`config.mk`:
```
export PLATFORM = ihp-sg13g2
export DESIGN_NAME = fp51_pwm_multi
export DESIGN_NICKNAME = d
export VERILOG_FILES = /design/src/rtl/fp51_pwm_multi.sv
export SDC_FILE = /design/constraint.sdc
export NUM_CORES = 1
export LEC_CHECK = 0
export CAP_MARGIN = 20
export CORE_MARGIN = 25
export CORE_UTILIZATION = 40
export CTS_BUF_LIST = sg13g2_buf_16
export DETAILED_ROUTE_END_ITERATION = 8
export DONT_BUFFER_PORTS = 1
export PLACE_DENSITY = 0.59
export SYNTH_ARGS = -nofsm -noshare
export SYNTH_HDL_FRONTEND = slang
export SYNTH_SLANG_ARGS = --single-unit
```
`constraint.sdc`:
```
create_clock -name clk -period 3.03 [get_ports clk]
set_clock_uncertainty 0.15 [all_clocks]
set_input_delay 0.1515 -clock clk [delete_from_list [all_inputs] [get_ports clk]]
set_output_delay 0.1515 -clock clk [all_outputs]
set_load 0.02 [all_outputs]
```
`src/rtl/fp51_pwm_multi.sv`:
```
// fp51_pwm_multi
// Multi-channel PWM generator behind a five-register 8051-style SFR window.
// CTRL (EN/MODE/IE), SEL, DATA_L, DATA_H and STAT sit at BASE_ADDR+0..+4.
// SEL picks which shadow register DATA_L/DATA_H access: PERIOD, PRESCALE,
// POLARITY or DUTY[k]. Shadows reach the running copies at every period
// boundary, or at once when EN is switched on.
//
// Ports:
//   clk, reset_n                      clock, asynchronous active-low reset
//   WB_WR_STB_I/WE_I/ADR_I/DAT_I      SFR write request
//   WB_WR_ACK_O                       write acknowledge (one cycle, next clock)
//   WB_RD_STB_I/ADR_I                 SFR read request
//   WB_RD_DAT_O, WB_RD_ACK_O          read data and acknowledge (next clock)
//   pwm_out[NUM_CH-1:0]               PWM outputs, bit k = channel k
//   period_int                        level interrupt, STAT.PF & CTRL.IE
module fp51_pwm_multi #(
    parameter int         NUM_CH    = 4,
    parameter int         CNT_WIDTH = 16,
    parameter logic [7:0] BASE_ADDR = 8'hD8
) (
    input  logic              clk,
    input  logic              reset_n,
    input  logic              WB_WR_STB_I,
    input  logic              WB_WR_WE_I,
    input  logic [7:0]        WB_WR_ADR_I,
    input  logic [7:0]        WB_WR_DAT_I,
    output logic              WB_WR_ACK_O,
    input  logic              WB_RD_STB_I,
    input  logic [7:0]        WB_RD_ADR_I,
    output logic [7:0]        WB_RD_DAT_O,
    output logic              WB_RD_ACK_O,
    output logic [NUM_CH-1:0] pwm_out,
    output logic              period_int
);
    localparam int CW = CNT_WIDTH;

    // Register state
    logic              ctrl_en, ctrl_mode, ctrl_ie;
    logic [7:0]        sel, staging, prescale_sh, pre_cnt;
    logic [CW-1:0]     period_sh, act_period;
    logic [NUM_CH-1:0] pol_sh, act_pol;
    logic [CW-1:0]     duty_sh  [NUM_CH];
    logic [CW-1:0]     act_duty [NUM_CH];
    logic              act_mode, pf, dir_up;

    // Address decode (offset arithmetic wraps, so any BASE_ADDR works)
    logic [7:0]  wr_off, rd_off;
    logic        wr_hit, rd_hit;
    logic        wr_ctrl, wr_sel, wr_dl, wr_dh, wr_stat;
    logic        en_set, en_clr;
    logic [15:0] wr_word;
    logic [CW-1:0] commit;

    assign wr_off  = WB_WR_ADR_I - BASE_ADDR;
    assign rd_off  = WB_RD_ADR_I - BASE_ADDR;
    assign wr_hit  = WB_WR_STB_I && WB_WR_WE_I && (wr_off < 8'd5);
    assign rd_hit  = WB_RD_STB_I && (rd_off < 8'd5);
    assign wr_ctrl = wr_hit && (wr_off == 8'd0);
    assign wr_sel  = wr_hit && (wr_off == 8'd1);
    assign wr_dl   = wr_hit && (wr_off == 8'd2);
    assign wr_dh   = wr_hit && (wr_off == 8'd3);
    assign wr_stat = wr_hit && (wr_off == 8'd4);
    assign en_set  = wr_ctrl && WB_WR_DAT_I[0] && !ctrl_en;
    assign en_clr  = wr_ctrl && !WB_WR_DAT_I[0];
    assign wr_word = {WB_WR_DAT_I, staging};
    assign commit  = wr_word[CW-1:0];

    // Shadow selected by SEL, zero-extended to 16 bits for byte reads
    logic [15:0] sh_val;
    always_comb begin
        sh_val = '0;
        if (sel == 8'd0)      sh_val[CW-1:0]     = period_sh;
        else if (sel == 8'd1) sh_val[7:0]        = prescale_sh;
        else if (sel == 8'd2) sh_val[NUM_CH-1:0] = pol_sh;
        for (int k = 0; k < NUM_CH; k++)
            if (sel == 8'(k + 3)) sh_val[CW-1:0] = duty_sh[k];
    end

    logic [7:0] rd_mux;
    always_comb begin
        case (rd_off)
            8'd0:    rd_mux = {5'b0, ctrl_ie, ctrl_mode, ctrl_en};
            8'd1:    rd_mux = sel;
            8'd2:    rd_mux = sh_val[7:0];
            8'd3:    rd_mux = sh_val[15:8];
            8'd4:    rd_mux = {7'b0, pf};
            default: rd_mux = 8'h00;
        endcase
    end

    // Prescaler tick and next counter value
    logic          tick, boundary, dir_nxt;
    logic [CW-1:0] cnt_p0, cnt_nxt;

    assign tick = ctrl_en && (pre_cnt >= prescale_sh);

    always_comb begin
        cnt_nxt = cnt_p0;
        dir_nxt = dir_up;
        if (!act_mode) begin
            cnt_nxt = (cnt_p0 >= act_period) ? '0 : cnt_p0 + CW'(1);
        end else if (dir_up) begin
            if (cnt_p0 >= act_period) begin
                // Top reached: turn around (PERIOD = 0 simply stays at 0)
                cnt_nxt = (act_period == '0) ? '0 : cnt_p0 - CW'(1);
                dir_nxt = 1'b0;
            end else begin
                cnt_nxt = cnt_p0 + CW'(1);
            end
        end else begin
            cnt_nxt = cnt_p0 - CW'(1);
        end
        // Arriving at 0 always restarts the up-count
        if (cnt_nxt == '0) dir_nxt = 1'b1;
    end

    assign boundary = tick && (cnt_nxt == '0);

    // SFR registers and shadows
    always_ff @(posedge clk or negedge reset_n) begin
        if (!reset_n) begin
            {ctrl_ie, ctrl_mode, ctrl_en} <= 3'b000;
            sel         <= '0;
            staging     <= '0;
            period_sh   <= '0;
            prescale_sh <= '0;
            pol_sh      <= '0;
            for (int k = 0; k < NUM_CH; k++) duty_sh[k] <= '0;
        end else begin
            if (wr_ctrl) {ctrl_ie, ctrl_mode, ctrl_en} <= WB_WR_DAT_I[2:0];
            if (wr_sel)  sel     <= WB_WR_DAT_I;
            if (wr_dl)   staging <= WB_WR_DAT_I;
            if (wr_dh) begin
                if (sel == 8'd0)      period_sh   <= commit;
                else if (sel == 8'd1) prescale_sh <= wr_word[7:0];
                else if (sel == 8'd2) pol_sh      <= wr_word[NUM_CH-1:0];
                for (int k = 0; k < NUM_CH; k++)
                    if (sel == 8'(k + 3)) duty_sh[k] <= commit;
            end
        end
    end

    // Active copies: reloaded at each period boundary or when EN turns on
    always_ff @(posedge clk or negedge reset_n) begin
        if (!reset_n) begin
            act_period <= '0;
            act_pol    <= '0;
            act_mode   <= 1'b0;
            for (int k = 0; k < NUM_CH; k++) act_duty[k] <= '0;
        end else if (boundary || en_set) begin
            act_period <= period_sh;
            act_pol    <= pol_sh;
            act_mode   <= en_set ? WB_WR_DAT_I[1] : ctrl_mode;
            for (int k = 0; k < NUM_CH; k++) act_duty[k] <= duty_sh[k];
        end
    end

    // Period flag: a set event wins over a simultaneous clear
    always_ff @(posedge clk or negedge reset_n) begin
        if (!reset_n)                        pf <= 1'b0;
        else if (boundary)                   pf <= 1'b1;
        else if (wr_stat && WB_WR_DAT_I[0])  pf <= 1'b0;
    end

    // Stage p0: prescaler and period counter
    always_ff @(posedge clk or negedge reset_n) begin
        if (!reset_n) begin
            pre_cnt <= '0;
            cnt_p0  <= '0;
            dir_up  <= 1'b1;
        end else if (!ctrl_en || en_clr) begin
            pre_cnt <= '0;
            cnt_p0  <= '0;
            dir_up  <= 1'b1;
        end else begin
            pre_cnt <= tick ? 8'd0 : pre_cnt + 8'd1;
            if (tick) begin
                cnt_p0 <= cnt_nxt;
                dir_up <= dir_nxt;
            end
        end
    end

    // Stage p1: registered duty compare
    logic [NUM_CH-1:0] raw_p1;
    always_ff @(posedge clk or negedge reset_n) begin
        if (!reset_n) begin
            raw_p1 <= '0;
        end else begin
            for (int k = 0; k < NUM_CH; k++) raw_p1[k] <= (cnt_p0 < act_duty[k]);
        end
    end

    // Bus responses
    always_ff @(posedge clk or negedge reset_n) begin
        if (!reset_n) begin
            WB_WR_ACK_O <= 1'b0;
            WB_RD_ACK_O <= 1'b0;
            WB_RD_DAT_O <= 8'h00;
        end else begin
            WB_WR_ACK_O <= wr_hit;
            WB_RD_ACK_O <= rd_hit;
            WB_RD_DAT_O <= rd_hit ? rd_mux : 8'h00;
        end
    end

    assign pwm_out    = ctrl_en ? (raw_p1 ^ act_pol) : act_pol;
    assign period_int = pf && ctrl_ie;

endmodule
```
`ihp-sg13g2_excerpts/config.mk`:
```
# Some lines of ihp-sg13g2/config.mk
# A value set with ?= is a default, which the design's own settings replace.
export DONT_USE_CELLS += \
sg13g2_lgcp_1 \
sg13g2_sighold \
sg13g2_slgcp_1 \
sg13g2_dfrbp_2
export IO_PLACER_V ?= Metal2
export IO_PLACER_H ?= Metal3
export CORE_MARGIN ?= 17.5
export PLACE_DENSITY ?= 0.65
export MIN_ROUTING_LAYER    ?= Metal2
export MAX_ROUTING_LAYER    ?= Metal5
```
`ihp-sg13g2_excerpts/tech.lef`:
```
# Some lines of ihp-sg13g2/lef/sg13g2_tech.lef
LAYER Metal1
  TYPE ROUTING ;
  DIRECTION HORIZONTAL ;
  PITCH 0.42 ;
  WIDTH 0.16 ;
END Metal1
LAYER Metal2
  TYPE ROUTING ;
  DIRECTION VERTICAL ;
  PITCH 0.48 ;
  WIDTH 0.20 ;
END Metal2
LAYER Metal3
  TYPE ROUTING ;
  DIRECTION HORIZONTAL ;
  PITCH 0.42 ;
  WIDTH 0.20 ;
END Metal3
LAYER Metal4
  TYPE ROUTING ;
  DIRECTION VERTICAL ;
  PITCH 0.48 ;
  WIDTH 0.20 ;
END Metal4
LAYER Metal5
  TYPE ROUTING ;
  DIRECTION HORIZONTAL ;
  PITCH 0.42 ;
  WIDTH 0.20 ;
END Metal5
# Some lines of ihp-sg13g2/lef/sg13g2_stdcell.lef
SITE CoreSite
  CLASS CORE ;
  SIZE 0.48 BY 3.78 ;
END CoreSite
```
`ihp-sg13g2_excerpts/setRC.tcl`:
```
# Some lines of ihp-sg13g2/setRC.tcl
# kohm/um and pF/um, for estimates until the routed wires are extracted.
set_layer_rc -layer Metal2 -resistance 2.53519E-03 -capacitance 1.69121E-04
set_layer_rc -layer Metal3 -resistance 1.54329E-03 -capacitance 1.82832E-04
set_layer_rc -layer Metal4 -resistance 6.31424E-04 -capacitance 1.66454E-04
set_layer_rc -layer Metal5 -resistance 6.84051E-04 -capacitance 8.57431E-05
set_wire_rc -signal -resistance 2.07259E-03 -capacitance 1.73072E-04
set_wire_rc -clock -resistance 2.48603E-03 -capacitance 1.44812E-04
```
`ihp-sg13g2_excerpts/cells.lib`:
```
/* An excerpt, not the whole library; the values are those that the flow read. It holds, for a
   selection of cell families, the type with the most instances after synthesis (run 1). Some cells
   of the worst setup path after synthesis (run 1) are included. Some of that path's arcs have their
   delay table, in full. Of an arc's conditions, only those that set its delay on the path are kept.
   Everything else is left out. */
/* ihp-sg13g2/lib/sg13g2_stdcell_typ_1p20V_25C.lib */
library (sg13g2_stdcell_typ_1p20V_25C) {
  delay_model : table_lookup;
  capacitive_load_unit (1,pf);
  leakage_power_unit : "1pW";
  time_unit : "1ns";
  voltage_unit : "1V";
  input_threshold_pct_fall : 50;
  input_threshold_pct_rise : 50;
  nom_temperature : 25;
  nom_voltage : 1.2;
  output_threshold_pct_fall : 50;
  output_threshold_pct_rise : 50;
  slew_lower_threshold_pct_fall : 20;
  slew_lower_threshold_pct_rise : 20;
  slew_upper_threshold_pct_fall : 80;
  slew_upper_threshold_pct_rise : 80;
  operating_conditions (sg13g2_stdcell_typ_1p20V_25C) {
    process : 1;
    temperature : 25;
    voltage : 1.2;
  }
  lu_table_template (TIMING_DELAY_7x7ds1) {
    variable_1 : input_net_transition;
    variable_2 : total_output_net_capacitance;
  }
  cell (sg13g2_a221oi_1) {
    area : 14.5152;
    pin (Y) {
      direction : "output";
      function : "!((A1*A2)+(B1*B2)+C1)";
      timing () {
        related_pin : "B2";
        timing_sense : negative_unate;
        timing_type : combinational;
        when : "(A1 * !A2 * B1 * !C1)";
        cell_fall (TIMING_DELAY_7x7ds1) {
          index_1 ("0.0186, 0.0966, 0.174, 0.3294, 0.6408, 1.263, 2.5074");
          index_2 ("0.001, 0.0234, 0.039, 0.0648, 0.108, 0.18, 0.3");
          values ( \
            "0.0498867, 0.144557, 0.208951, 0.315094, 0.492748, 0.787983, 1.27972", \
            "0.0800068, 0.18212, 0.247017, 0.353326, 0.530963, 0.826473, 1.31815", \
            "0.100425, 0.214726, 0.282057, 0.389489, 0.567224, 0.862767, 1.35506", \
            "0.129374, 0.268733, 0.343758, 0.457696, 0.638548, 0.934714, 1.42675", \
            "0.1694, 0.353987, 0.444873, 0.575019, 0.771857, 1.07811, 1.5724", \
            "0.220905, 0.479876, 0.597688, 0.762222, 0.994104, 1.3355, 1.85523", \
            "0.286116, 0.650508, 0.818112, 1.03769, 1.33628, 1.75066, 2.34459" \
          );
        }
      }
    }
    pin (A1) {
      direction : "input";
      capacitance : 0.00296655;
      rise_capacitance : 0.00294125;
      fall_capacitance : 0.00299185;
    }
    pin (A2) {
      direction : "input";
      capacitance : 0.00300247;
      rise_capacitance : 0.00305076;
      fall_capacitance : 0.00295419;
    }
    pin (B1) {
      direction : "input";
      capacitance : 0.00292453;
      rise_capacitance : 0.00291621;
      fall_capacitance : 0.00293285;
    }
    pin (B2) {
      direction : "input";
      capacitance : 0.00302059;
      rise_capacitance : 0.00308525;
      fall_capacitance : 0.00295594;
    }
    pin (C1) {
      direction : "input";
      capacitance : 0.0028559;
      rise_capacitance : 0.00293337;
      fall_capacitance : 0.00277843;
    }
  }
  cell (sg13g2_buf_2) {
    area : 9.072;
    pin (X) {
      direction : "output";
      function : "A";
      timing () {
        related_pin : "A";
        timing_sense : positive_unate;
        timing_type : combinational;
        cell_rise (TIMING_DELAY_7x7ds1) {
          index_1 ("0.0186, 0.0966, 0.174, 0.3294, 0.6408, 1.263, 2.5074");
          index_2 ("0.001, 0.0468, 0.078, 0.1296, 0.216, 0.36, 0.6");
          values ( \
            "0.0560683, 0.126202, 0.169967, 0.241918, 0.362315, 0.562233, 0.895548", \
            "0.0935084, 0.164723, 0.20844, 0.280341, 0.400506, 0.601202, 0.934418", \
            "0.117733, 0.190429, 0.234213, 0.306203, 0.42641, 0.626761, 0.960431", \
            "0.152792, 0.229717, 0.272788, 0.344359, 0.46425, 0.664215, 0.997503", \
            "0.200937, 0.287749, 0.330368, 0.401223, 0.520785, 0.719891, 1.05289", \
            "0.26609, 0.368462, 0.411913, 0.48229, 0.601108, 0.800279, 1.13212", \
            "0.354724, 0.48041, 0.528316, 0.600564, 0.719995, 0.917843, 1.24889" \
          );
        }
      }
    }
    pin (A) {
      direction : "input";
      capacitance : 0.00261926;
      rise_capacitance : 0.002663;
      fall_capacitance : 0.00257552;
    }
  }
  cell (sg13g2_dfrbpq_1) {
    area : 48.9888;
    cell_leakage_power : 510.516;
    pin (Q) {
      direction : "output";
      function : "IQ";
    }
    pin (CLK) {
      direction : "input";
      capacitance : 0.00276968;
      rise_capacitance : 0.00296935;
      fall_capacitance : 0.00253673;
    }
    pin (D) {
      direction : "input";
      capacitance : 0.00141962;
      rise_capacitance : 0.00140953;
      fall_capacitance : 0.00142972;
    }
    pin (RESET_B) {
      direction : "input";
      capacitance : 0.00508666;
      rise_capacitance : 0.00509659;
      fall_capacitance : 0.00507838;
    }
    ff (IQ,IQN) {
      clear : "RESET_B'";
      clocked_on : "CLK";
      next_state : "D";
    }
  }
  cell (sg13g2_mux2_1) {
    area : 18.144;
    cell_leakage_power : 246.339;
    pin (X) {
      direction : "output";
      function : "(!S*A0)+(S*A1)";
    }
    pin (A0) {
      direction : "input";
      capacitance : 0.00278055;
      rise_capacitance : 0.00282301;
      fall_capacitance : 0.00273808;
    }
    pin (A1) {
      direction : "input";
      capacitance : 0.00288461;
      rise_capacitance : 0.0029269;
      fall_capacitance : 0.00284232;
    }
    pin (S) {
      direction : "input";
      capacitance : 0.00505031;
      rise_capacitance : 0.00509659;
      fall_capacitance : 0.00500403;
    }
  }
  cell (sg13g2_nand2_1) {
    area : 7.2576;
    cell_leakage_power : 81.2456;
    pin (Y) {
      direction : "output";
      function : "!(A*B)";
    }
    pin (A) {
      direction : "input";
      capacitance : 0.00288593;
      rise_capacitance : 0.00292764;
      fall_capacitance : 0.00284422;
    }
    pin (B) {
      direction : "input";
      capacitance : 0.00297812;
      rise_capacitance : 0.00309603;
      fall_capacitance : 0.0028602;
    }
  }
  cell (sg13g2_nor4_2) {
    area : 21.7728;
    pin (Y) {
      direction : "output";
      function : "!(A+B+C+D)";
      timing () {
        related_pin : "A";
        timing_sense : negative_unate;
        timing_type : combinational;
        cell_rise (TIMING_DELAY_7x7ds1) {
          index_1 ("0.0186, 0.0966, 0.174, 0.3294, 0.6408, 1.263, 2.5074");
          index_2 ("0.001, 0.0468, 0.078, 0.1296, 0.216, 0.36, 0.6");
          values ( \
            "0.111204, 0.386114, 0.570494, 0.875226, 1.38517, 2.23498, 3.65122", \
            "0.13666, 0.41212, 0.597162, 0.9026, 1.41326, 2.26325, 3.67965", \
            "0.153314, 0.431654, 0.616906, 0.92241, 1.43355, 2.28362, 3.69974", \
            "0.175937, 0.465974, 0.651832, 0.95763, 1.47227, 2.31937, 3.73643", \
            "0.202236, 0.523651, 0.715443, 1.02435, 1.53574, 2.3867, 3.80406", \
            "0.226634, 0.61119, 0.819002, 1.14323, 1.66535, 2.51877, 3.93516", \
            "0.251214, 0.738489, 0.981652, 1.3404, 1.89618, 2.77534, 4.20275" \
          );
        }
      }
    }
    pin (A) {
      direction : "input";
      capacitance : 0.00575888;
      rise_capacitance : 0.00569235;
      fall_capacitance : 0.0058254;
    }
    pin (B) {
      direction : "input";
      capacitance : 0.00571716;
      rise_capacitance : 0.00569981;
      fall_capacitance : 0.0057345;
    }
    pin (C) {
      direction : "input";
      capacitance : 0.00567206;
      rise_capacitance : 0.00570015;
      fall_capacitance : 0.00564397;
    }
    pin (D) {
      direction : "input";
      capacitance : 0.00553397;
      rise_capacitance : 0.00571868;
      fall_capacitance : 0.00534926;
    }
  }
}
```
; Cells and area after synthesis (run 1), for the excerpt's cell types
[synth_cells_by_type]
columns = cell, count, area_um2
row1 = dfrbpq_1, 236, 11561.4
row2 = mux2_1, 189, 3429.2
row3 = nand2_1, 104, 754.8
row4 = a221oi_1, 36, 522.5
row5 = buf_2, 19, 172.4
row6 = nor4_2, 4, 87.1
row7 = other types (30), 678, 6338.8
row8 = all cells, 1266, 22866.1

; Worst setup path after synthesis (run 1), arc by arc
; Ideal clock, no wire load.
[synth_launch]
path_kind = reg2reg
launch_clock_arrival_ns = 0.0000
[synth_path_arcs]
columns = cell, arc, edges, input_slew_ns, output_load_pF, arc_delay_ns, out_arrival_ns
row1 = dfrbpq_1, CLK to Q, rise to rise, 0.0000, 0.0061, 0.1623, 0.1623
row2 = buf_4, A to X, rise to rise, 0.0368, 0.0350, 0.1085, 0.2708
row3 = nand2b_2, B to Y, rise to fall, 0.0520, 0.0056, 0.0475, 0.3182
row4 = and4_1, C to X, fall to fall, 0.0358, 0.0090, 0.1024, 0.4206
row5 = a221oi_1, A1 to Y, fall to rise, 0.0420, 0.0027, 0.1302, 0.5509
row6 = buf_2, A to X, rise to rise, 0.1051, 0.0234, 0.1311, 0.6820
row7 = and2_1, A to X, rise to rise, 0.0610, 0.0027, 0.0889, 0.7709
row8 = buf_2, A to X, rise to rise, 0.0291, 0.0185, 0.0880, 0.8589
row9 = a221oi_1, B2 to Y, rise to fall, 0.0493, 0.0026, 0.0686, 0.9275
row10 = buf_2, A to X, fall to fall, 0.0700, 0.0206, 0.1117, 1.0392
row11 = a221oi_1, A1 to Y, fall to rise, 0.0454, 0.0031, 0.1356, 1.1748
row12 = nand4_1, D to Y, rise to fall, 0.1095, 0.0058, 0.1510, 1.3258
row13 = nor4_2, A to Y, fall to rise, 0.1086, 0.0174, 0.2383, 1.5641
row14 = a21oi_2, A1 to Y, rise to fall, 0.2083, 0.0136, 0.1241, 1.6882
row15 = buf_8, A to X, fall to fall, 0.0887, 0.0706, 0.1213, 1.8096
row16 = buf_8, A to X, fall to fall, 0.0434, 0.0500, 0.0922, 1.9018
row17 = mux2_1, S to X, fall to rise, 0.0348, 0.0014, 0.1238, 2.0256
[synth_capture]
arrival_ns = 2.0256
required_ns = 2.7616
path_slack_ns = 0.7361

==> results of run 1 <==
## path summary, 6_finish.rpt
check	endpoint	slack, ns	from
max	act_duty[0]$_DFFE_PN0P_	0.22	cnt_p0[3]$_DFFE_PN0P_
max reg2reg	act_duty[0]$_DFFE_PN0P_	0.22	cnt_p0[3]$_DFFE_PN0P_
max in group asynchronous	duty_sh[11]$_DFFE_PN0P_	1.44	reset_n
min in group clk	ctrl_en$_DFFE_PN0P_	0.03	WB_WR_ADR_I[1]
min	sel[6]$_DFFE_PN0P_	-0.11	reset_n
min reg2reg	period_sh[8]$_DFFE_PN0P_	0.16	period_sh[8]$_DFFE_PN0P_
## power by group
group | internal, mW | switching, mW
Sequential | 4.23 | 0.00787
Clock | 1.97 | 0.956
Combinational | 0.0386 | 0.0473
Total | 6.24 | 1.01
## layer usage
layer	part of all wire [%]	GRT usage, %	vias up
Metal2	49	17.1	4502
Metal5	0.0021	0	-
Metal1	-	-	4836
Metal4	3.1	0.111	2
Metal3	48	12.5	251
## state kept, by name, indices dropped and copies added, names as in the netlist, 16 cells and up
name and flops:
period_sh 16, cnt_p0 16, duty_sh 64, act_period 16, act_duty 64
## through the flow
| step | instances | power [mW] | hold WS (ns) |
|---|---|---|---|
| floorplan | 1266 | 4.32 | 0.0971 |
| global placement | 1260 | 4.32 | 0.110 |
| detailed placement | 1260 | 4.32 | 0.113 |
| CTS | 1328 | 7.26 | 0.000375 |
| global route | 1337 | 7.39 | 0.0140 |
| finish | 1337 | 7.25 | -0.107 |
## layout make-up
type	count	area (µm²)
inverters	53	301
repair buffers	135	1330
flip-flops and latches	236	11600
clock inverters	1	10.9
fillers	3194	30800
multi-input cells	871	10000
clock buffers	41	1860
## placed cells by master (no fill, tap or decap), drive strengths merged, types with 7 or more instances in the layout
cell,netlist,final
dfrbpq,236,236
mux2,189,189
buf,106,150
nand2,104,104
o21ai,80,80
nor2,75,75
a22oi,68,68
a21oi,55,55
inv,53,54
nand2b,41,41
nor3,37,37
a221oi,36,36
nand3,36,36
nor2b,34,34
dlygate4sd3,0,26
nand4,19,19
xnor2,16,16
nor4,15,15
and2,14,14
a21o,12,12
or2,11,11
and3,7,7
## timing repair
item                                    4_1_cts  5_1_grt
setup buffers                                 0        1
endpoints found under the setup margin        0        3
hold buffers                                 26        0
hold endpoints to repair                    111        0
## kinds of logic (layout without fill, tap and decap cells)
logic type | count (synthesis) | count (layout) | share of synthesized area (%)
and+or+nand+nor | 409 | 409 | 15.7
muxes | 190 | 190 | 15.2
xor gates and xnor gates | 21 | 21 | 1.33
DFF | 236 | 236 | 50.6
buffers and inverters | 159 | 230 | 5.59
AOI/OAI and AO/OA | 251 | 251 | 11.6
## worst reg2reg max path: stages, from the launching register on
cell,delay [ns]
dfrbpq_1,0.27
buf_1,0.17
nand3_1,0.21
nor4_2,0.25
nand4_1,0.19
nand2_1,0.08
a221oi_1,0.07
nor4_1,0.27
o21ai_1,0.16
nor4_2,0.23
a21oi_2,0.18
buf_4,0.13
buf_16,0.08
buf_1,0.10
mux2_1,0.14
==> results.sh, run 1 <==
export IMPL_status="complete, but fails checks"
export IMPL_violations="hold timing"
export IMPL_drv_fanout=0
export IMPL_initial_utilization_pct=40.9
export IMPL_die_h_um=289
export IMPL_ctsLongestPathBuffers=3
export IMPL_overflow=0
export IMPL_ys_seq_area_share_pct=50.6
export IMPL_cts_max_level=3
export IMPL_endpoint_kind="flip-flop"
export IMPL_cts_buffers=39
export IMPL_rows=62
export IMPL_vias_per_cell=7.17
export IMPL_vias=9591
export IMPL_final_hold_violation_count=18
export IMPL_syn_num_nets=1295
export IMPL_dr_wl_metal3_mm=22.8
export IMPL_grt_max_degree=193
export IMPL_syn_area_um2=22900
export IMPL_slew_headroom_pct=80.6
export IMPL_wl_mm=47.8
export IMPL_dpl_worst_slack_ns=0.233
export IMPL_synth_area_top_cells="dfrbpq_1 51%, mux2_1 15%, nand2_1 3.3%"
export IMPL_synth_top_area_share_pct=50.6
export IMPL_synth_seq_cells=236
export IMPL_fin_ws_ns=0.219
export IMPL_final_core_util_pct=44.9
export IMPL_static_leakage_power_nw=2090
export IMPL_worstMarginPinSlew_ns=0.486
export IMPL_fin_crit_ns=2.81
export IMPL_die_x_um=289
export IMPL_syn_to_final_growth_pct=9.72
export IMPL_pin_count=44
export IMPL_place_gp_congestion=0.540
export IMPL_synthTopCellsByCount="236 x dfrbpq_1, 189 x mux2_1, 104 x nand2_1"
export IMPL_die_area_um2=83600
export IMPL_clk_latency_ns=0.26
export IMPL_routedLengthmetal2_mm=23.5
export IMPL_tns_ns=0
export IMPL_ys_warn_count=1
export IMPL_wl_metal4_mm=1.50
export IMPL_root_buffer="buf_16"
export IMPL_well_tap_count=0
export IMPL_grt_usage_pct=7.32
export IMPL_drive_gt1_share_pct=5.31
export IMPL_ys_types=36
export IMPL_power_density_nw_per_um2=289
export IMPL_crit_required_ns=3.02
export IMPL_antenna_left=0
export IMPL_crit_family="simple AND/OR/NAND/NOR gates"
export IMPL_r2r_cells=14
export IMPL_yosysTopAreaCell="dfrbpq_1"
export IMPL_max_freq_mhz=356
export IMPL_stdcell_area_um2=25100
export IMPL_yosysMostFrequentCell="dfrbpq_1"
export IMPL_placed_cell_area_um2=22700
export IMPL_rsz0062_at_grt="false"
export IMPL_vdd_ir_drop_max_uv=4720
export IMPL_clk_pin_slew_ns=0.02
export IMPL_hold_path_class="in -> async"
export IMPL_drtIter0Drc=729
export IMPL_cts_tree="built"
export IMPL_n_antenna_cell=0
export IMPL_path_max_fanout=8
export IMPL_drc=0
export IMPL_slew_violations=0
export IMPL_finalCritPeriodShare_pct=92.8
export IMPL_grt_pass1_wl_mm=71.7
export IMPL_arrival_ns=2.80
export IMPL_syn_avg_cell_area_um2=18.1
export IMPL_clock_sinks=236
export IMPL_crit_slowest_cell="dfrbpq_1"
export IMPL_fin_hold_ws_ns=-0.107
export IMPL_max_cap_violations=0
export IMPL_syn_inst=1266
export IMPL_start_kind="flip-flop"
export IMPL_grt_pass1_vias=9629
export IMPL_path_class="reg -> reg"
export IMPL_worstSetupPathDepth=14
export IMPL_coreArea_um2=55900
export IMPL_dp_hpwl_mm=35.8
export IMPL_dr_pass1_iters=4
export IMPL_grt_antenna_before_repair=0
export IMPL_wl_per_cell_um=35.8
export IMPL_cp_cell_sequence="buf_1 > nand3_1 > nor4_2 > nand4_1 > nand2_1 > a221oi_1 > nor4_1 > o21ai_1 > nor4_2 > a21oi_2 > buf_4 > buf_16 > buf_1 > mux2_1"
export IMPL_ys_flop_type="dfrbpq_1"
export IMPL_critical_path_buf_inv_count=4
export IMPL_fin_nets=1365
export IMPL_cts_repair_resized=0
export IMPL_setup_viol_count_final=0
export IMPL_port_buffers=0
export IMPL_crit_path_max_incr_delay_ns=0.27
(Power assumes the default switching activity.)
==> run 2, diff against run 1 <==
--- a/config.mk
+++ b/config.mk
@@ -6,12 +6,14 @@
 export NUM_CORES = 1
 export LEC_CHECK = 0
 export CAP_MARGIN = 20
+export CELL_PAD_IN_SITES_DETAIL_PLACEMENT = 1
+export CELL_PAD_IN_SITES_GLOBAL_PLACEMENT = 2
 export CORE_MARGIN = 25
 export CORE_UTILIZATION = 40
-export CTS_BUF_LIST = sg13g2_buf_16
 export DETAILED_ROUTE_END_ITERATION = 8
 export DONT_BUFFER_PORTS = 1
-export PLACE_DENSITY = 0.59
+export PLACE_DENSITY = 0.78
+export SKIP_LAST_GASP = 1
 export SYNTH_ARGS = -nofsm -noshare
 export SYNTH_HDL_FRONTEND = slang
 export SYNTH_SLANG_ARGS = --single-unit
==> run 2 against run 1 <==
Via count down 0.87%. Sequential power hardly changed. Critical path type unchanged. Total power is 3.4% lower. The run still ends with hold timing unresolved. First-iteration DRC count down 35%. Wire length increased by 6.2%. Count of clock-buffer cells in the layout unchanged. Final cell count hardly changed. Flip-flop and latch count is the same. Register-to-register slack hardly changed. Clock power fell by 8.2%. Design area shrank 0.71%. Die area unchanged.
==> results.sh, run 2 (synthesis gave the netlist of run 1 again) <==
export IMPL_status="complete, but fails checks"
export IMPL_violations="hold timing"
export IMPL_fin_crit_ns=2.82
export IMPL_final_common_cell="dfrbpq_1"
export IMPL_fin_hold_ws_ns=-0.123
export IMPL_dr_pass1_iters=4
export IMPL_cts_tree="built"
export IMPL_setup_viol_count_final=0
export IMPL_ctsLongestPathBuffers=3
export IMPL_grt_pass1_wl_mm=76.6
export IMPL_tns_ns=0
export IMPL_static_leakage_power_nw=1970
export IMPL_overflow=0
export IMPL_fin_ws_ns=0.211
export IMPL_root_buffer="buf_8"
export IMPL_vias=9508
export IMPL_port_buffers=0
export IMPL_finalCritPeriodShare_pct=93.0
export IMPL_well_tap_count=0
export IMPL_rows=62
export IMPL_vdd_ir_drop_max_uv=7060
export IMPL_antenna_left=0
export IMPL_fin_nets=1366
export IMPL_grt_pass1_vias=10100
export IMPL_stdcell_area_um2=24900
export IMPL_endpoint_kind="flip-flop"
export IMPL_syn_to_final_growth_pct=8.94
export IMPL_cts_max_level=3
export IMPL_wl_mm=50.8
export IMPL_clock_sinks=236
export IMPL_initial_utilization_pct=40.9
export IMPL_final_core_util_pct=44.6
export IMPL_die_area_um2=83600
export IMPL_grt_max_degree=216
export IMPL_drc=0
export IMPL_die_h_um=289
export IMPL_path_class="reg -> reg"
export IMPL_worstMarginPinSlew_ns=0.672
export IMPL_pin_count=44
export IMPL_r2r_cells=14
export IMPL_grt_antenna_before_repair=0
export IMPL_max_cap_violations=0
export IMPL_dp_hpwl_mm=38.1
export IMPL_drive_gt1_share_pct=5.83
export IMPL_slew_headroom_pct=73.2
export IMPL_mostFrequentLayoutCells="236 x dfrbpq_1, 189 x mux2_1, 104 x nand2_1, 88 x buf_1, 80 x o21ai_1"
export IMPL_power_density_nw_per_um2=281
export IMPL_final_hold_violation_count=102
export IMPL_slew_violations=0
export IMPL_wl_per_cell_um=38.0
export IMPL_vias_per_cell=7.11
export IMPL_dpl_worst_slack_ns=0.151
export IMPL_coreArea_um2=55900
export IMPL_clk_latency_ns=0.30
export IMPL_die_x_um=289
export IMPL_cts_buffers=39
export IMPL_crit_required_ns=3.05
export IMPL_n_antenna_cell=0
export IMPL_drtIter0Drc=476
export IMPL_place_gp_congestion=0.512
export IMPL_start_kind="flip-flop"
export IMPL_clk_pin_slew_ns=0.03
export IMPL_hold_path_class="in -> async"
export IMPL_largest_registers="act_duty (64), duty_sh (64)"
export IMPL_final_cell_count_no_fill=1338
export IMPL_dp_cells=1261
export IMPL_arrival_ns=2.84
export IMPL_placed_cell_area_um2=22700
export IMPL_path_max_fanout=8
export IMPL_drv_fanout=0
export IMPL_grt_usage_pct=7.81
export IMPL_max_freq_mhz=355
[run 2: final timing paths]
check	start	to	slack, ns
worst max register to register	cnt_p0[10]$_DFFE_PN0P_	act_duty[18]$_DFFE_PN0P_	0.21
min in group clk	WB_RD_ADR_I[1]	WB_RD_ACK_O$_DFF_PN0_	0.05
max in group asynchronous	reset_n	duty_sh[11]$_DFFE_PN0P_	1.99
worst min-delay path	reset_n	duty_sh[61]$_DFFE_PN0P_	-0.12
worst max-delay path	cnt_p0[10]$_DFFE_PN0P_	act_duty[18]$_DFFE_PN0P_	0.21
worst min register to register	duty_sh[56]$_DFFE_PN0P_	duty_sh[56]$_DFFE_PN0P_	0.15
[run 2: where the power goes]
| group | total [mW] | switching, mW | internal (mW) |
|---|---|---|---|
| clock network | 2.69 | 0.935 | 1.75 |
| logic | 0.0832 | 0.0447 | 0.0384 |
| registers | 4.23 | 0.00782 | 4.23 |
| total | 7.01 | 0.988 | 6.02 |
[run 2: stage by stage]
stage / hold slack (ns) / total power, mW
after floorplan: 0.0971 / 4.32
after detailed placement: 0.115 / 4.32
after global placement: 0.112 / 4.32
after CTS: 0.00687 / 7.02
after global routing: 0.00267 / 7.13
final: -0.123 / 7.01
[run 2: critical path, cell delays in order, from the launching register on]
cell and delay (ns):
dfrbpq_1 0.29, inv_2 0.10, a221oi_1 0.21, o21ai_1 0.13, a21o_1 0.23, a221oi_1 0.18
buf_2 0.16, buf_1 0.16, nor2_1 0.07, nor4_1 0.24, nor4_2 0.10, a21oi_2 0.17
buf_4 0.17, buf_2 0.14, mux2_1 0.19
[run 2: repair_timing]
action / 4_1_cts / 5_1_grt
endpoints found under the hold margin: 92 / 0
gates resized for setup: 0 / 5
setup buffers: 0 / 1
hold buffers: 30 / 0
setup endpoints to repair: 0 / 72
[run 2: final cells by class]
class	instances	area (µm²)
Timing Repair Buffer	136	1320
Multi-Input combinational cell	871	10100
Sequential cell	236	11600
Inverter	53	303
Clock buffer	41	1660
Fill cell	3610	31000
Clock inverter	1	10.9
[run 2: per-layer routing]
metal / GRT usage, % / up-vias / wire (µm) / share of wire, %
Metal1: - / 4829 / - / -
Metal5: 0 / - / 0 / 0
Metal4: 0.0755 / 0 / 1010 / 2.0
Metal2: 18.0 / 4525 / 25500 / 50
Metal3: 13.5 / 154 / 24200 / 48
==> run 3, diff against run 2 <==
--- a/config.mk
+++ b/config.mk
@@ -8,7 +8,6 @@
 export CAP_MARGIN = 20
 export CELL_PAD_IN_SITES_DETAIL_PLACEMENT = 1
 export CELL_PAD_IN_SITES_GLOBAL_PLACEMENT = 2
-export CORE_MARGIN = 25
 export CORE_UTILIZATION = 40
 export DETAILED_ROUTE_END_ITERATION = 8
 export DONT_BUFFER_PORTS = 1
==> run 3 against run 2 <==
The run still ends with hold timing unresolved. Worst setup slack worse by 0.039 ns. Total power about the same. Sequential power about the same. Clock power about the same. Fmax down 1.4%. Critical endpoint is now act_duty[34]$_DFFE_PN0P_.
==> results.sh, run 3 (synthesis gave the netlist of run 1 again) <==
export IMPL_wl_mm=50.8
export IMPL_grt_usage_pct=8.67
export IMPL_fin_hold_ws_ns=-0.142
export IMPL_grt_antenna_before_repair=0
export IMPL_start_kind="flip-flop"
export IMPL_rows=62
export IMPL_worstMarginPinSlew_ns=0.610
export IMPL_antenna_left=0
export IMPL_coreArea_um2=55900
export IMPL_root_buffer="buf_8"
export IMPL_crit_required_ns=3.04
export IMPL_arrival_ns=2.87
export IMPL_stdcell_area_um2=24900
export IMPL_max_freq_mhz=350
export IMPL_largest_registers="act_duty (64), duty_sh (64)"
export IMPL_final_cell_count_no_fill=1345
export IMPL_r2r_setup_slack_ns=0.17
export IMPL_crit_path_max_incr_delay_ns=0.30
export IMPL_drv_fanout=0
export IMPL_max_cap_violations=0
export IMPL_n_antenna_cell=0
export IMPL_clk_pin_slew_ns=0.02
export IMPL_crit_slowest_cell="or4_1"
export IMPL_slew_violations=0
export IMPL_well_tap_count=0
export IMPL_overflow=0
export IMPL_ctsLongestPathBuffers=3
export IMPL_syn_to_final_growth_pct=8.94
export IMPL_r2r_start="cnt_p0[4]$_DFFE_PN0P_"
export IMPL_endpoint_kind="flip-flop"
export IMPL_initial_utilization_pct=40.9
export IMPL_fill_cells=3604
export IMPL_hold_path_class="in -> async"
export IMPL_drtIter0Drc=451
export IMPL_tns_ns=0
export IMPL_static_leakage_power_nw=1980
export IMPL_power_density_nw_per_um2=281
export IMPL_critPathLaunch="cnt_p0[4]$_DFFE_PN0P_"
export IMPL_port_buffers=0
export IMPL_cts_tree="built"
export IMPL_slew_headroom_pct=75.7
export IMPL_dp_hpwl_mm=38.2
export IMPL_fin_nets=1373
export IMPL_rr_endpoint="act_duty[34]$_DFFE_PN0P_"
export IMPL_place_gp_congestion=0.521
export IMPL_clk_latency_ns=0.29
export IMPL_rsz0062_at_grt="false"
export IMPL_fin_crit_ns=2.86
export IMPL_violations="hold timing"
export IMPL_fin_ws_ns=0.172
export IMPL_r2r_cells=13
export IMPL_finalCritPeriodShare_pct=94.3
export IMPL_wl_per_cell_um=37.7
export IMPL_clock_sinks=236
export IMPL_dpl_worst_slack_ns=0.202
export IMPL_die_area_um2=75100
export IMPL_grt_pass1_vias=10100
export IMPL_pin_count=44
export IMPL_grt_max_degree=158
export IMPL_path_class="reg -> reg"
export IMPL_die_x_um=274
export IMPL_die_h_um=274
export IMPL_drc=0
export IMPL_vdd_ir_drop_max_uv=4550
export IMPL_cp_cell_sequence="buf_1 > nor4_2 > nand4_1 > or4_1 > o21ai_1 > nor2_1 > nor4_1 > o21ai_1 > nor4_2 > a21oi_2 > buf_8 > buf_1 > mux2_1"
export IMPL_dp_cells=1259
export IMPL_mostFrequentLayoutCells="236 x dfrbpq_1, 189 x mux2_1, 104 x nand2_1, 101 x buf_1, 80 x o21ai_1"
export IMPL_setup_viol_count_final=0
export IMPL_dr_pass1_iters=5
export IMPL_placed_cell_area_um2=22700
export IMPL_final_hold_violation_count=156
export IMPL_cts_buffers=39
export IMPL_grt_pass1_wl_mm=75.8
export IMPL_status="complete, but fails checks"
export IMPL_cts_max_level=3
export IMPL_vias=9629
export IMPL_path_max_fanout=7
export IMPL_final_common_cell="dfrbpq_1"
export IMPL_vias_per_cell=7.16
export IMPL_drive_gt1_share_pct=5.50
[run 3: cell type report]
cell class / count / area (µm²) / area share, %
sequential: 236 / 11600 / 46.4
multi-input combinational: 871 / 10000 / 40.3
clock buffer: 41 / 1660 / 6.68
timing repair buffer: 143 / 1350 / 5.40
inverter: 53 / 301 / 1.21
clock inverter: 1 / 10.9 / 0.0437
[run 3: worst max-delay path by stage]
stage,end,slack [ns],cells after the start
after floorplan,act_duty[46]$_DFFE_PN0P_,0.74,16
after detailed placement,act_duty[61]$_DFFE_PN0P_,0.20,14
final,act_duty[34]$_DFFE_PN0P_,0.17,13
after CTS,act_duty[61]$_DFFE_PN0P_,0.17,14
after global routing,act_duty[61]$_DFFE_PN0P_,0.003,13
after global placement,act_duty[46]$_DFFE_PN0P_,0.25,13
[run 3: what timing repair did]
item | CTS | global route
hold endpoints to repair | 147 | 0
hold buffers | 25 | 0
setup endpoints to repair | 0 | 45
gates resized for setup | 0 | 1
setup buffers | 0 | 5
[run 3: routing by layer]
metal,up-vias,wire [µm],global-route usage (%)
Metal5,-,0,0
Metal1,4844,-,-
Metal3,201,23900,14.6
Metal2,4584,25300,20.4
Metal4,0,1540,0.272
[run 3: worst max-delay path: cells and delay by family (launching register included)]
kind                   cells  cell delay [ns]
buffers and inverters      3             0.40
and+or+nand+nor            6             1.33
AOI/OAI and AO/OA          3             0.44
muxes                      1             0.16
DFF                        1             0.24
[run 3: through the flow]
step,total power [mW],utilization (%)
after global routing,7.14,44.6
after CTS,7.02,44.3
after detailed placement,4.32,40.6
final,7.01,44.6
after floorplan,4.32,-
after global placement,4.32,40.6
[run 3: power by group]
group	switching (mW)	internal, mW	total, mW
logic	0.0543	0.0393	0.0937
clock network	0.926	1.75	2.68
registers	0.00809	4.23	4.23
